===== config.mk =====
export PLATFORM = ihp-sg13g2
export DESIGN_NAME = jedro_1_seq_alu_flat
export DESIGN_NICKNAME = d
export VERILOG_FILES = /design/src/rtl/jedro_1_alu_pkg.sv /design/src/rtl/jedro_1_seq_alu_if.sv /design/src/rtl/jedro_1_serial_shifter.sv /design/src/rtl/jedro_1_seq_alu.sv /design/src/flat_wrapper.sv
export SDC_FILE = /design/constraint.sdc
export NUM_CORES = 1
export LEC_CHECK = 0
export BUFFER_PORTS_ARGS = -buffer_cell sg13g2_buf_2
export CORE_AREA = 20 20 209 212
export DETAILED_ROUTE_END_ITERATION = 6
export DIE_AREA = 0 0 229 232
export PLACE_DENSITY = 0.82
export SLEW_MARGIN = 20
export SYNTH_ARGS = -nofsm -noshare
export SYNTH_HDL_FRONTEND = slang
export SYNTH_SLANG_ARGS = --single-unit

===== constraint.sdc =====
create_clock -name clk_i -period 5.11 [get_ports clk_i]
set_clock_uncertainty 0.15 [all_clocks]
set_input_delay 0.511 -clock clk_i [delete_from_list [all_inputs] [get_ports clk_i]]
set_output_delay 0.511 -clock clk_i [all_outputs]
set_load 0.1 [all_outputs]

===== src/rtl/jedro_1_alu_pkg.sv =====
// -----------------------------------------------------------------------------
// jedro_1_alu_pkg
// Shared definitions for the jedro_1 sequential ALU:
//   - ALU_OP_WIDTH and the ALU_OP_* opcode constants ({funct7[5], funct3})
//   - alu_state_e : FSM states of the sequential ALU
//   - shift_dir_e : direction select for the serial shifter
//   - is_shift_op : true for SLL / SRL / SRA
// -----------------------------------------------------------------------------
package jedro_1_alu_pkg;

  localparam int ALU_OP_WIDTH = 4;

  localparam logic [ALU_OP_WIDTH-1:0] ALU_OP_ADD  = 4'b0000;
  localparam logic [ALU_OP_WIDTH-1:0] ALU_OP_SUB  = 4'b1000;
  localparam logic [ALU_OP_WIDTH-1:0] ALU_OP_SLL  = 4'b0001;
  localparam logic [ALU_OP_WIDTH-1:0] ALU_OP_SLT  = 4'b0010;
  localparam logic [ALU_OP_WIDTH-1:0] ALU_OP_SLTU = 4'b0011;
  localparam logic [ALU_OP_WIDTH-1:0] ALU_OP_XOR  = 4'b0100;
  localparam logic [ALU_OP_WIDTH-1:0] ALU_OP_SRL  = 4'b0101;
  localparam logic [ALU_OP_WIDTH-1:0] ALU_OP_SRA  = 4'b1101;
  localparam logic [ALU_OP_WIDTH-1:0] ALU_OP_OR   = 4'b0110;
  localparam logic [ALU_OP_WIDTH-1:0] ALU_OP_AND  = 4'b0111;

  typedef enum logic [1:0] {
    IDLE  = 2'd0,
    SHIFT = 2'd1,
    DONE  = 2'd2
  } alu_state_e;

  typedef enum logic {
    SHIFT_LEFT  = 1'b0,
    SHIFT_RIGHT = 1'b1
  } shift_dir_e;

  function automatic logic is_shift_op(input logic [ALU_OP_WIDTH-1:0] op);
    return (op == ALU_OP_SLL) || (op == ALU_OP_SRL) || (op == ALU_OP_SRA);
  endfunction

endpackage


===== src/rtl/jedro_1_seq_alu_if.sv =====
// -----------------------------------------------------------------------------
// jedro_1_seq_alu_if
// Operand-side and result-side handshake bundle of the sequential ALU.
//   master : producer/consumer side (decode/operand-fetch and writeback)
//   slave  : the ALU itself
// Signals:
//   in_valid_i   operands and opcode valid
//   in_ready_o   ALU can accept an operation this cycle
//   alu_op_sel_i operation select
//   opa_i/opb_i  operands; shift amount is opb_i[$clog2(DATA_WIDTH)-1:0]
//   res_valid_o  res_o holds a completed result
//   res_ready_i  consumer accepts the result
//   res_o        registered result
//   busy_o       serial shift in progress
// -----------------------------------------------------------------------------
interface jedro_1_seq_alu_if
  import jedro_1_alu_pkg::*;
#(
  parameter int DATA_WIDTH = 32
) ();

  logic                    in_valid_i;
  logic                    in_ready_o;
  logic [ALU_OP_WIDTH-1:0] alu_op_sel_i;
  logic [DATA_WIDTH-1:0]   opa_i;
  logic [DATA_WIDTH-1:0]   opb_i;
  logic                    res_valid_o;
  logic                    res_ready_i;
  logic [DATA_WIDTH-1:0]   res_o;
  logic                    busy_o;

  modport master (
    output in_valid_i, alu_op_sel_i, opa_i, opb_i, res_ready_i,
    input  in_ready_o, res_valid_o, res_o, busy_o
  );

  modport slave (
    input  in_valid_i, alu_op_sel_i, opa_i, opb_i, res_ready_i,
    output in_ready_o, res_valid_o, res_o, busy_o
  );

endinterface


===== src/rtl/jedro_1_serial_shifter.sv =====
// -----------------------------------------------------------------------------
// jedro_1_serial_shifter
// Iterative shifter: shifts a loaded value by up to SHIFT_STEP bits per cycle
// until the loaded amount is consumed.
// Ports:
//   clk       rising-edge clock
//   load      capture data/amount/direction/arith (overrides any shift)
//   data      value to shift
//   amount    total shift distance
//   direction SHIFT_LEFT or SHIFT_RIGHT
//   arith     right shifts replicate data's sign bit
//   done      the current cycle performs the final step
//   result    value after the current cycle's step (valid with done)
// -----------------------------------------------------------------------------
module jedro_1_serial_shifter
  import jedro_1_alu_pkg::*;
#(
  parameter int DATA_WIDTH = 32,
  parameter int SHIFT_STEP = 1
) (
  input  logic                          clk,
  input  logic                          load,
  input  logic [DATA_WIDTH-1:0]         data,
  input  logic [$clog2(DATA_WIDTH)-1:0] amount,
  input  shift_dir_e                    direction,
  input  logic                          arith,
  output logic                          done,
  output logic [DATA_WIDTH-1:0]         result
);

  localparam int                AMT_W = $clog2(DATA_WIDTH);
  localparam logic [AMT_W-1:0]  STEP  = AMT_W'(SHIFT_STEP);

  logic [DATA_WIDTH-1:0]   value_q;
  logic [AMT_W-1:0]        remaining_q;
  logic                    sign_q;
  shift_dir_e              dir_q;
  logic [AMT_W-1:0]        step_amt;
  logic [2*DATA_WIDTH-1:0] right_wide;
  logic [DATA_WIDTH-1:0]   shifted;

  // The last step may be shorter than SHIFT_STEP.
  assign step_amt = (remaining_q < STEP) ? remaining_q : STEP;

  // The captured sign (zero for logical shifts) fills from the top on every
  // step, so SRA always replicates the original operand's sign bit.
  assign right_wide = {{DATA_WIDTH{sign_q}}, value_q} >> step_amt;
  assign shifted    = (dir_q == SHIFT_RIGHT) ? right_wide[DATA_WIDTH-1:0]
                                             : (value_q << step_amt);

  assign done   = (remaining_q <= STEP);
  assign result = shifted;

  // NOTE: pure datapath registers carry no reset; they are always written by
  // load before the controller looks at done/result.
  always_ff @(posedge clk) begin
    if (load) begin
      value_q     <= data;
      remaining_q <= amount;
      sign_q      <= arith & data[DATA_WIDTH-1];
      dir_q       <= direction;
    end else if (remaining_q != '0) begin
      value_q     <= shifted;
      remaining_q <= remaining_q - step_amt;
    end
  end

endmodule


===== src/rtl/jedro_1_seq_alu.sv =====
// -----------------------------------------------------------------------------
// jedro_1_seq_alu
// Multi-cycle execute-stage ALU with valid/ready on operand and result sides.
// Non-shift ops complete in one cycle; shifts go through the serial shifter
// (ceil(shamt/SHIFT_STEP)+1 cycles). The result is held until writeback takes
// it, and a new op may be accepted in the same cycle the old result leaves.
// Ports:
//   clk_i  rising-edge clock
//   rst_i  synchronous, active-high reset
//   bus    jedro_1_seq_alu_if.slave handshake/data bundle
// -----------------------------------------------------------------------------
module jedro_1_seq_alu
  import jedro_1_alu_pkg::*;
#(
  parameter int DATA_WIDTH = 32,
  parameter int SHIFT_STEP = 1
) (
  input  logic              clk_i,
  input  logic              rst_i,
  jedro_1_seq_alu_if.slave  bus
);

  localparam int AMT_W = $clog2(DATA_WIDTH);

  alu_state_e              state_q, state_d;
  logic [DATA_WIDTH-1:0]   res_q, res_d;
  logic                    res_load;
  logic                    in_ready;
  logic                    accept;

  logic [ALU_OP_WIDTH-1:0] op;
  logic [DATA_WIDTH-1:0]   opa, opb;
  logic [AMT_W-1:0]        shamt;
  logic                    launch_shift;

  logic                    is_sub;
  logic [DATA_WIDTH-1:0]   addend, sum, alu_result;

  logic                    sh_load, sh_done, sh_arith;
  shift_dir_e              sh_dir;
  logic [DATA_WIDTH-1:0]   sh_result;

  assign op    = bus.alu_op_sel_i;
  assign opa   = bus.opa_i;
  assign opb   = bus.opb_i;
  assign shamt = opb[AMT_W-1:0];

  assign in_ready = (state_q == IDLE) || ((state_q == DONE) && bus.res_ready_i);
  assign accept   = bus.in_valid_i && in_ready;

  // A zero-distance shift needs no iteration: alu_result already holds opa.
  assign launch_shift = is_shift_op(op) && (shamt != '0);

  // ---------------------------------------------------------------------------
  // Single-cycle datapath. SUB shares the adder as A + ~B + 1.
  // ---------------------------------------------------------------------------
  always_comb begin
    is_sub     = (op == ALU_OP_SUB);
    addend     = is_sub ? ~opb : opb;
    sum        = opa + addend + DATA_WIDTH'(is_sub);
    alu_result = '0;
    unique case (op)
      ALU_OP_ADD,
      ALU_OP_SUB:  alu_result = sum;
      ALU_OP_SLT:  alu_result = DATA_WIDTH'($signed(opa) < $signed(opb));
      ALU_OP_SLTU: alu_result = DATA_WIDTH'(opa < opb);
      ALU_OP_XOR:  alu_result = opa ^ opb;
      ALU_OP_OR:   alu_result = opa | opb;
      ALU_OP_AND:  alu_result = opa & opb;
      ALU_OP_SLL,
      ALU_OP_SRL,
      ALU_OP_SRA:  alu_result = opa;
      default:     alu_result = '0;
    endcase
  end

  assign sh_dir   = ((op == ALU_OP_SRL) || (op == ALU_OP_SRA)) ? SHIFT_RIGHT : SHIFT_LEFT;
  assign sh_arith = (op == ALU_OP_SRA);

  jedro_1_serial_shifter #(
    .DATA_WIDTH (DATA_WIDTH),
    .SHIFT_STEP (SHIFT_STEP)
  ) u_shifter (
    .clk       (clk_i),
    .load      (sh_load),
    .data      (opa),
    .amount    (shamt),
    .direction (sh_dir),
    .arith     (sh_arith),
    .done      (sh_done),
    .result    (sh_result)
  );

  // ---------------------------------------------------------------------------
  // FSM next-state / result-load logic
  // ---------------------------------------------------------------------------
  // NOTE: every signal written here gets a default first, so no path can leave
  // one unassigned and infer a latch.
  always_comb begin
    state_d  = state_q;
    res_d    = res_q;
    res_load = 1'b0;
    sh_load  = 1'b0;

    unique case (state_q)
      IDLE:    ;
      SHIFT: begin
        if (sh_done) begin
          res_d    = sh_result;
          res_load = 1'b1;
          state_d  = DONE;
        end
      end
      DONE: begin
        if (bus.res_ready_i) state_d = IDLE;
      end
      default: state_d = IDLE;
    endcase

    // accept is only possible from IDLE or from a DONE that is being drained,
    // so it overrides the per-state decision above.
    if (accept) begin
      if (launch_shift) begin
        sh_load = 1'b1;
        state_d = SHIFT;
      end else begin
        res_d    = alu_result;
        res_load = 1'b1;
        state_d  = DONE;
      end
    end
  end

  // NOTE: state registers use non-blocking assignments so every flop samples
  // the pre-edge values, independent of block evaluation order.
  always_ff @(posedge clk_i) begin
    if (rst_i) begin
      state_q <= IDLE;
      res_q   <= '0;
    end else begin
      state_q <= state_d;
      if (res_load) res_q <= res_d;
    end
  end

  assign bus.in_ready_o  = in_ready;
  assign bus.res_valid_o = (state_q == DONE);
  assign bus.res_o       = res_q;
  assign bus.busy_o      = (state_q == SHIFT);

endmodule


===== src/flat_wrapper.sv =====
// flat-port wrapper written by rule: the top's interface ports become plain ports
module jedro_1_seq_alu_flat import jedro_1_alu_pkg::*;
#(
  parameter int DATA_WIDTH = 32,
  parameter int SHIFT_STEP = 1
)
  (clk_i, rst_i, bus_in_valid_i, bus_alu_op_sel_i, bus_opa_i, bus_opb_i, bus_res_ready_i, bus_in_ready_o, bus_res_valid_o, bus_res_o, bus_busy_o);
  jedro_1_seq_alu_if #(.DATA_WIDTH(DATA_WIDTH)) bus_i ();
  input  logic clk_i;
  input  logic rst_i;
  input wire logic [$bits(bus_i.in_valid_i)-1:0] bus_in_valid_i;
  input wire logic [$bits(bus_i.alu_op_sel_i)-1:0] bus_alu_op_sel_i;
  input wire logic [$bits(bus_i.opa_i)-1:0] bus_opa_i;
  input wire logic [$bits(bus_i.opb_i)-1:0] bus_opb_i;
  input wire logic [$bits(bus_i.res_ready_i)-1:0] bus_res_ready_i;
  output wire logic [$bits(bus_i.in_ready_o)-1:0] bus_in_ready_o;
  output wire logic [$bits(bus_i.res_valid_o)-1:0] bus_res_valid_o;
  output wire logic [$bits(bus_i.res_o)-1:0] bus_res_o;
  output wire logic [$bits(bus_i.busy_o)-1:0] bus_busy_o;
  assign bus_i.in_valid_i = bus_in_valid_i;
  assign bus_i.alu_op_sel_i = bus_alu_op_sel_i;
  assign bus_i.opa_i = bus_opa_i;
  assign bus_i.opb_i = bus_opb_i;
  assign bus_i.res_ready_i = bus_res_ready_i;
  assign bus_in_ready_o = bus_i.in_ready_o;
  assign bus_res_valid_o = bus_i.res_valid_o;
  assign bus_res_o = bus_i.res_o;
  assign bus_busy_o = bus_i.busy_o;
  jedro_1_seq_alu #(.DATA_WIDTH(DATA_WIDTH), .SHIFT_STEP(SHIFT_STEP)) u_core (.clk_i(clk_i), .rst_i(rst_i), .bus(bus_i));
endmodule

# Word level (Yosys, flattened, before mapping)
# Cells that the tools add are included.
[word_totals]
in_bits = 72
ff_bits = 73
elab_cells = 73
[op_classes]
reduce_logical = 15
magnitude_cmp = 4
mux = 24
n_shift = 2
addsub = 3
n_bitwise = 5
eq_ne = 14
[ops]
columns = ["op", "n"]
rows = [
  ["$mux 32", 8],
  ["$pmux 32 s7", 1],
  ["$lt 32x32->1", 2],
  ["$shr 64x5->32", 1],
  ["$add 32x1->32", 1],
  ["$add 32x32->32", 1],
  ["$and 32x32->32", 1],
  ["$not 32->32", 1],
  ["$or 32x32->32", 1],
  ["$shl 32x5->32", 1],
  ["$xor 32x32->32", 1],
  ["$eq 4x3->1 const B", 4],
  ["$mux 5", 3],
  ["$reduce_bool 5->1", 2],
  ["$eq 4x2->1 const B", 2],
  ["$eq 4x4->1 const B", 2],
  ["$mux 2", 4],
  ["$mux 1", 7],
  ["$pmux 2 s3", 1],
  ["$le 5x1->1 const B", 1],
  ["$lt 5x1->1 const B", 1],
  ["$sub 5x5->5", 1],
  ["$eq 4x1->1 const B", 1],
  ["$logic_not 4->1", 1],
  ["13 further kinds", 18],
]

# Depth between registers and ports, before layout
# Gate-level depths: netlist (run 1).
[logic_depth]
ltp_word = 8
ltp_mapped = 19
depth_no_buf = 12

# Cells and area by module
# A second synthesis (run 1) with hierarchy kept.
[unflattened]
hier_cells = 1566
hier_area_um2 = 18161.9
[by_module_without_submodules]
columns = ["mod", "instances", "area_per_inst_um2", "cells_each"]
rows = [
  ["jedro_1_seq_alu", 1, 12843.9, 1207],
  ["jedro_1_serial_shifter", 1, 5318.0, 359],
]

# Worst setup path after synthesis (run 1)
# Ideal clock, no wire load.
[synth_path]
path_kind = "input port to flip-flop"
start = "input port bus_alu_op_sel_i[1]"
end = "register u_core.res_q[29], in the netlist u_core.bus.res_o[29]"
setup_time_ns = 0.139
path_stages = 19
required_time_ns = 4.821
arrival_ns = 2.431
path_buffers = 7
slack_ns = 2.390
cell_sequence = "buf_8 > or3_1 > buf_4 > buf_16 > buf_16 > o21ai_1 > a21oi_1 > or4_1 > nor4_1 > o21ai_1 > buf_4 > a221oi_1 > buf_2 > nor3_1 > or2_1 > buf_1 > o21ai_1 > nand3b_1 > a221oi_1"
[synth_via]
elab_chain_cells = 7
[synth_lines]
columns = ["element", "line_no", "source"]
rows = [
  ["from (decl)", "flat_wrapper.sv:12", "input wire logic [$bits(bus_i.alu_op_sel_i)-1:0] bus_alu_op_sel_i;"],
  ["$eq 4x4->1", "jedro_1_seq_alu.sv:58, jedro_1_seq_alu.sv:62", ""],
  ["$mux 32", "jedro_1_seq_alu.sv:59", "addend = is_sub ? ~opb : opb;"],
  ["$add 32x32->32", "jedro_1_seq_alu.sv:60", "sum = opa + addend + DATA_WIDTH'(is_sub);"],
  ["$add 32x1->32", "jedro_1_seq_alu.sv:60", ""],
  ["$pmux 32 s7", "jedro_1_seq_alu.sv:62", "unique case (op)"],
  ["$mux 32", "jedro_1_seq_alu.sv:123", "if (launch_shift) begin"],
  ["$mux 32", "jedro_1_seq_alu.sv:122", "if (accept) begin"],
  ["to (signal assigned)", "jedro_1_seq_alu.sv:142", "if (res_load) res_q <= res_d;"],
  ["to (decl)", "jedro_1_seq_alu.sv:26", "logic [DATA_WIDTH-1:0] res_q, res_d;"],
]
# Parallel ways exist; a longest one is shown, timed or not.
# A chain may end at the register's enable or synchronous reset.

# Worst setup path in the final report (run 1)
[layout_path]
start = "input port bus_alu_op_sel_i[2]"
end = "register u_core.res_q[29], in the netlist u_core.bus.res_o[29]"
# Same word-level chain as after synthesis.

==> flow_summary_export.csv, run 1 <==
group,metric,value,unit
outcome,status,"finished, violations left",
outcome,failing_checks,"max-fanout violations",
clock_network,postCtsResizedCells,0,
placement,place_congestion,0.518,
final_layout,drive_above_1_share,0.0713,
route,routedLengthmetal2,22.2,mm
route,dr.first_iter.drc_count,1044,
clock_network,clock_tree_from_tritoncts,"done",
power_and_ir_drop,power.static_leakage,1040,nW
global_route,number_of_global_route_vias_before_repair,11300,
logic_synthesis,syn_inst,1632,
sta,timing.setup.tns,0,ns
sta,slew_headroom,0.716,
worst_setup_path,worstSetupStartpointType,"primary input",
final_layout,post-route-cell-area,20200,um^2
route,detailed_route_wl,49.7,mm
flow_run,cap_viol_max_count,0,
floorplanning,core-area,35700,um^2
worst_setup_path,critical_path_arrival,3.70,ns
logic_synthesis,syn_area_per_cell,11.4,um^2
route,wire_per_inst,27.7,um
clock_network,clk_pin_slew,0.03,ns
hold_path,worst_hold_path_startpoint,"u_core.u_shifter.sign_q",
final_layout,final.fill_count,2119,
final_layout,layout.cells.most_common,"sg13g2_a21oi_1",
floorplanning,die_w,229,um
clock_network,holdBufCountCts,0,
route,ant_nets,0,
clock_network,post_cts.repair.setup_buffers,0,
sta,drv_fanout,1,
placement,placed_area,19500,um^2
floorplanning,start_util,0.520,
floorplanning,die_h,232,um
worst_setup_path,timing.critical_path.fanout_max,8,
worst_setup_path,critPathRequiredTime,5.12,ns
logic_synthesis,synth.yosys.seq_area_share,0.193,
power_and_ir_drop,vdd.ir_drop.worst,0.00253,V
global_route,global_route_wire_length_before_repair,75.7,mm
sta,final_max_slew_viol_count,0,
final_layout,commonest_non_fill_non_tap_cells_in_the_layout,"sg13g2_a21oi_1, sg13g2_o21ai_1, sg13g2_buf_1",
global_route,initial_antenna_violation_count,0,
power_and_ir_drop,p_per_area,140,nW/um^2
route,detail_route.first_pass.iterations,5,
logic_synthesis,syn-cell-area,18600,um^2
sta,hold_viol_final,0,
clock_network,clock_path_buffers,2,
global_route,most_utilized_layer_in_the_global_route_result,"Metal2",
worst_setup_path,r2r-start,"u_core.u_shifter.remaining_q[4]",
sta,timing.fmax,271,MHz
global_route,grt_use_metal2,0.291,
route,via_count,12300,
clock_network,cts_root_buffer,"sg13g2_buf_8",
worst_setup_path,crit_type,"in2reg",
clock_network,htree_num_levels,4,
clock_network,cts-buffers-inserted,17,
worst_setup_path,cp-startpoint,"bus_alu_op_sel_i[2]",
global_route,grt_overflow_total,0,
placement,io_buffer_count,106,
logic_synthesis,synth-warning-count,1,
final_layout,area_growth,9.08,%
route,viasPerCell,6.86,
floorplanning,tap_cells,0,
final_layout,antenna_cell_count,0,
clock_network,clock_latency,0.30,ns
sta,rsz0062_at_grt,"no",
global_route,gr-usage-all-layers,0.121,
final_layout,multi_input_comb_area,12800,um^2
floorplanning,placement_rows,50,
floorplanning,die_area,53100,um^2
sta,finalWorstPathRequiredPeriod,3.70,ns
sta,actual_transition_at_the_worst_max_transition_pin,0.713,ns
worst_setup_path,endpoint_kind,"flop",
logic_synthesis,netlist-cell-type-count,33,
route,route.detailed.drc,0,
global_route,grt.metal3_usage,0.199,
route,dr_wl_metal4,4.49,mm
global_route,metal4_usage,0.00432,
hold_path,hold_class,"reg2reg",
placement,detailedPlacementHpwl,41.2,mm
floorplanning,pin_count,107,
global_route,grt_start_max_net_pins,17,
sta,fin_crit_sh,0.723,
final_layout,regArea,3580,um^2
sta,final-setup-viol-count,0,
route,metal3RoutedLength,22.8,mm
logic_synthesis,ys_seq_elements,73,
final_layout,design.final.nets,1862,
power_and_ir_drop,finalPower,0.00284,W
clock_network,tritoncts_num_sinks,73,
-- metal layers --
| layer | vias up | part of all wire |
|---|---|---|
| Metal1 | 5973 | - |
| Metal4 | 16 | 0.090 |
| Metal5 | - | 0.0036 |
| Metal2 | 5569 | 0.45 |
| Metal3 | 754 | 0.46 |
-- Yosys cell counts, drive strengths merged --
master  number  area share
a21oi      210        0.10
buf        209       0.098
o21ai      198       0.097
nand2      161       0.063
nor2       117       0.046
xnor2       87       0.068
dfrbpq      73        0.19
nor3        64       0.032
inv         60       0.018
a221oi      56       0.044
nand3       56       0.027
nor2b       52       0.025
a22oi       48       0.028
a21o        38       0.026
nand2b      38       0.019
and2        32       0.016
mux2        28       0.027
nand4       20       0.012
xor2        19       0.015
nor4        17       0.012
and3        13      0.0089
or2          9      0.0044
or3          9      0.0062
and4         7      0.0055
nand3b       6      0.0041
or4          4      0.0031
tiehi        1     0.00039
-- path summary, 6_finish.rpt --
| path | depth (start not counted) | slack [ns] | to |
|---|---|---|---|
| worst max-delay path | 19 | 1.41 | u_core.bus.res_o[29] |
| worst min-delay path | 2 | 0.13 | u_core.u_shifter.sign_q |
| worst max register to register | 11 | 2.77 | u_core.bus.res_o[30] |
| worst min register to register | 2 | 0.13 | u_core.u_shifter.sign_q |
-- cell type report --
type,instances,share of cell area
clock inverters,7,0.00188
flip-flops and latches,73,0.177
clock buffers,17,0.0370
tie cells,73,0.0262
multi-input cells,1289,0.634
inverters,60,0.0161
repair buffers,276,0.108
-- flip-flops by register name, indices dropped and copies added (netlist names) --
register,flops
u_core.u_shifter.value_q,32
u_core.bus.res_o,32
u_core.u_shifter.dir_q,1
u_core.u_shifter.remaining_q,5
u_core.state_q,2
u_core.u_shifter.sign_q,1
-- worst max-delay path, stage by stage --
cell	delay [ns]
sg13g2_buf_2	0.09
sg13g2_buf_1	0.16
sg13g2_or3_1	0.21
sg13g2_buf_1	0.22
sg13g2_buf_1	0.21
sg13g2_buf_1	0.21
sg13g2_buf_1	0.20
sg13g2_buf_1	0.20
sg13g2_nor4_1	0.10
sg13g2_nor4_2	0.17
sg13g2_a21oi_1	0.13
sg13g2_nor4_2	0.24
sg13g2_o21ai_1	0.13
sg13g2_a221oi_1	0.29
sg13g2_a21o_1	0.15
sg13g2_a221oi_1	0.12
sg13g2_o21ai_1	0.12
sg13g2_nand3b_1	0.11
sg13g2_a221oi_1	0.14
-- report_power, final --
group          internal [W]  switching (W)
logic              0.000382       0.000717
clock network      0.000472       0.000195
registers          0.000999      0.0000743
-- cell families (layout without fill, tap and decap cells) --
kind of cell	Yosys count	after routing	synth area share
mux	28	28	0.0274
xor+xnor	106	106	0.0829
flops	73	73	0.193
simple gates	605	605	0.283
buf+inv	269	360	0.116
other cells	1	73	0.000391
compound gates	550	550	0.297
-- metrics by stage --
| stage | instances | hold WS [ns] | util | worst slack (ns) |
|---|---|---|---|---|
| finish | 1795 | 0.135 | 0.568 | 1.41 |
| global route | 1795 | 0.162 | 0.568 | 1.22 |
| CTS | 1795 | 0.140 | 0.568 | 1.53 |
| detailed placement | 1771 | 0.132 | 0.546 | 1.22 |
| global placement | 1771 | 0.127 | 0.546 | 1.38 |
| floorplan | 1704 | 0.113 | - | 2.39 |
No activity file was read; power rests on OpenSTA's default activity.
==> inputs of run 2 (changes only) <==
Clock period 5.11 ns to 3.85 ns, I/O delays scaled along.
==> run 2 against run 1 <==
The run still ends with max-fanout violations unresolved. Critical path depth is 4 lower. Sequential share of layout area hardly changed. Via count is 0.32% lower. Critical endpoint unchanged. Highest routed layer unchanged.
==> flow_summary_export.csv, run 2 (same netlist as run 1, synthesis figures left out) <==
group,metric,value,unit
sta,fin_ws,0.584,ns
clock_network,cts-buffers-inserted,17,
clock_network,postCtsResizedCells,0,
floorplanning,tap_cells,0,
worst_setup_path,timing.critical_path.fanout_max,8,
power_and_ir_drop,power.static_leakage,1050,nW
global_route,initial_antenna_violation_count,0,
clock_network,clock_path_buffers,2,
route,via_count,12300,
worst_setup_path,critPathRequiredTime,3.85,ns
final_layout,design.final.nets,1861,
sta,worst_hold_slack,0.114,ns
outcome,status,"finished, violations left",
route,route.detailed.drc,0,
power_and_ir_drop,p_per_area,186,nW/um^2
worst_setup_path,critical_path_arrival,3.27,ns
clock_network,holdBufCountCts,0,
final_layout,antenna_cell_count,0,
worst_setup_path,critical-path-top-cell-by-count,"sg13g2_a221oi_1",
clock_network,htree_num_levels,4,
route,detail_route.first_pass.iterations,4,
worst_setup_path,crit_path_top_delay_cell,"sg13g2_o21ai_1",
outcome,failing_checks,"max-fanout violations",
worst_setup_path,slowest_delay,0.35,ns
floorplanning,start_util,0.520,
global_route,gr-usage-all-layers,0.119,
sta,final_max_slew_viol_count,0,
clock_network,tritoncts_num_sinks,73,
hold_path,hold_class,"in2reg",
sta,drv_fanout,1,
global_route,grt_start_max_net_pins,17,
flow_run,cap_viol_max_count,0,
sta,slew_headroom,0.799,
global_route,grt_overflow_total,0,
final_layout,layout.cells.non_filler,1794,
placement,placed_area,19500,um^2
final_layout,commonest_non_fill_non_tap_cells_in_the_layout,"sg13g2_a21oi_1, sg13g2_o21ai_1, sg13g2_buf_1",
route,ant_nets,0,
global_route,number_of_global_route_vias_before_repair,11300,
final_layout,area_growth,9.09,%
clock_network,clk_pin_slew,0.03,ns
final_layout,layout.cells.most_common,"sg13g2_a21oi_1",
sta,finalWorstPathRequiredPeriod,3.27,ns
placement,numPlacedInstances,1770,
floorplanning,placement_rows,50,
placement,place_congestion,0.549,
placement,detailedPlacementHpwl,40.4,mm
floorplanning,die_w,229,um
worst_setup_path,endpoint_kind,"flop",
floorplanning,die_h,232,um
worst_setup_path,cp_num_buf_inv,3,
route,detailed_route_wl,49.0,mm
placement,io_buffer_count,106,
clock_network,clock_latency,0.30,ns
worst_setup_path,critical-path-top-delay-family,"compound AO/OA/AOI/OAI gates",
clock_network,post_cts.repair.setup_buffers,0,
floorplanning,core-area,35700,um^2
final_layout,post-route-cell-area,20200,um^2
clock_network,cts_root_buffer,"sg13g2_buf_8",
sta,actual_transition_at_the_worst_max_transition_pin,0.504,ns
route,dr.first_iter.drc_count,1113,
floorplanning,die_area,53100,um^2
worst_setup_path,crit_chain,"buf_2 -> buf_1 -> nor3_2 -> buf_1 -> nand3_1 -> a21o_1 -> a221oi_1 -> a221oi_1 -> o21ai_1 -> a221oi_1 -> a21o_1 -> a221oi_1 -> nor3_1 -> nand3b_1 -> a221oi_1",
placement,dp_worst_setup_slack,0.352,ns
final_layout,drive_above_1_share,0.0741,
floorplanning,pin_count,107,
sta,rsz0062_at_grt,"no",
sta,fin_crit_sh,0.848,
sta,hold_viol_final,0,
global_route,global_route_wire_length_before_repair,74.9,mm
route,wire_per_inst,27.3,um
route,viasPerCell,6.84,
sta,final-setup-viol-count,0,
worst_setup_path,crit_type,"in2reg",
sta,timing.setup.tns,0,ns
power_and_ir_drop,vdd.ir_drop.worst,0.00287,V
worst_setup_path,worstSetupStartpointType,"primary input",
sta,timing.fmax,306,MHz
clock_network,clock_tree_from_tritoncts,"done",
## run 2: cell types whose count changed in the layout (fill, tap and decap cells not counted)
cell          previous run  this run
sg13g2_buf_1           170       164
sg13g2_buf_2           106       111
## run 2: cell type report
class,instances,area [um^2]
tie,73,530
inverter,60,327
clock buffer,17,749
sequential,73,3580
multi-input combinational,1289,12800
timing repair buffer,275,2200
clock inverter,7,38.1
fill,2102,15400
## run 2: final timing paths
kind	startpoint	to	slack [ns]	depth (start not counted)
max	bus_alu_op_sel_i[1]	u_core.bus.res_o[29]	0.58	15
min	rst_i	u_core.bus.res_o[29]	0.11	2
max reg2reg	u_core.u_shifter.remaining_q[4]	u_core.bus.res_o[26]	1.53	13
min reg2reg	u_core.u_shifter.sign_q	u_core.u_shifter.sign_q	0.14	2
## run 2: routing by layer
metal | track usage | wire length (um) | share of wire
Metal3 | 0.200 | 22900 | 0.47
Metal4 | 0.00757 | 4320 | 0.088
Metal5 | 0 | 118 | 0.0024
Metal2 | 0.276 | 21600 | 0.44
## run 2: report_power, final
group | internal, W | total (W) | switching (W)
combinational | 0.000506 | 0.00145 | 0.000944
clock | 0.000626 | 0.000886 | 0.000259
sequential | 0.00133 | 0.00142 | 0.0000978
total | 0.00246 | 0.00376 | 0.00130
## run 2: stage by stage
stage	total power (W)	util
2_1_floorplan	0.00251	-
3_3_place_gp	0.00280	0.546
3_5_place_dp	0.00284	0.546
4_1_cts	0.00374	0.568
5_1_grt	0.00394	0.568
6_report	0.00376	0.568
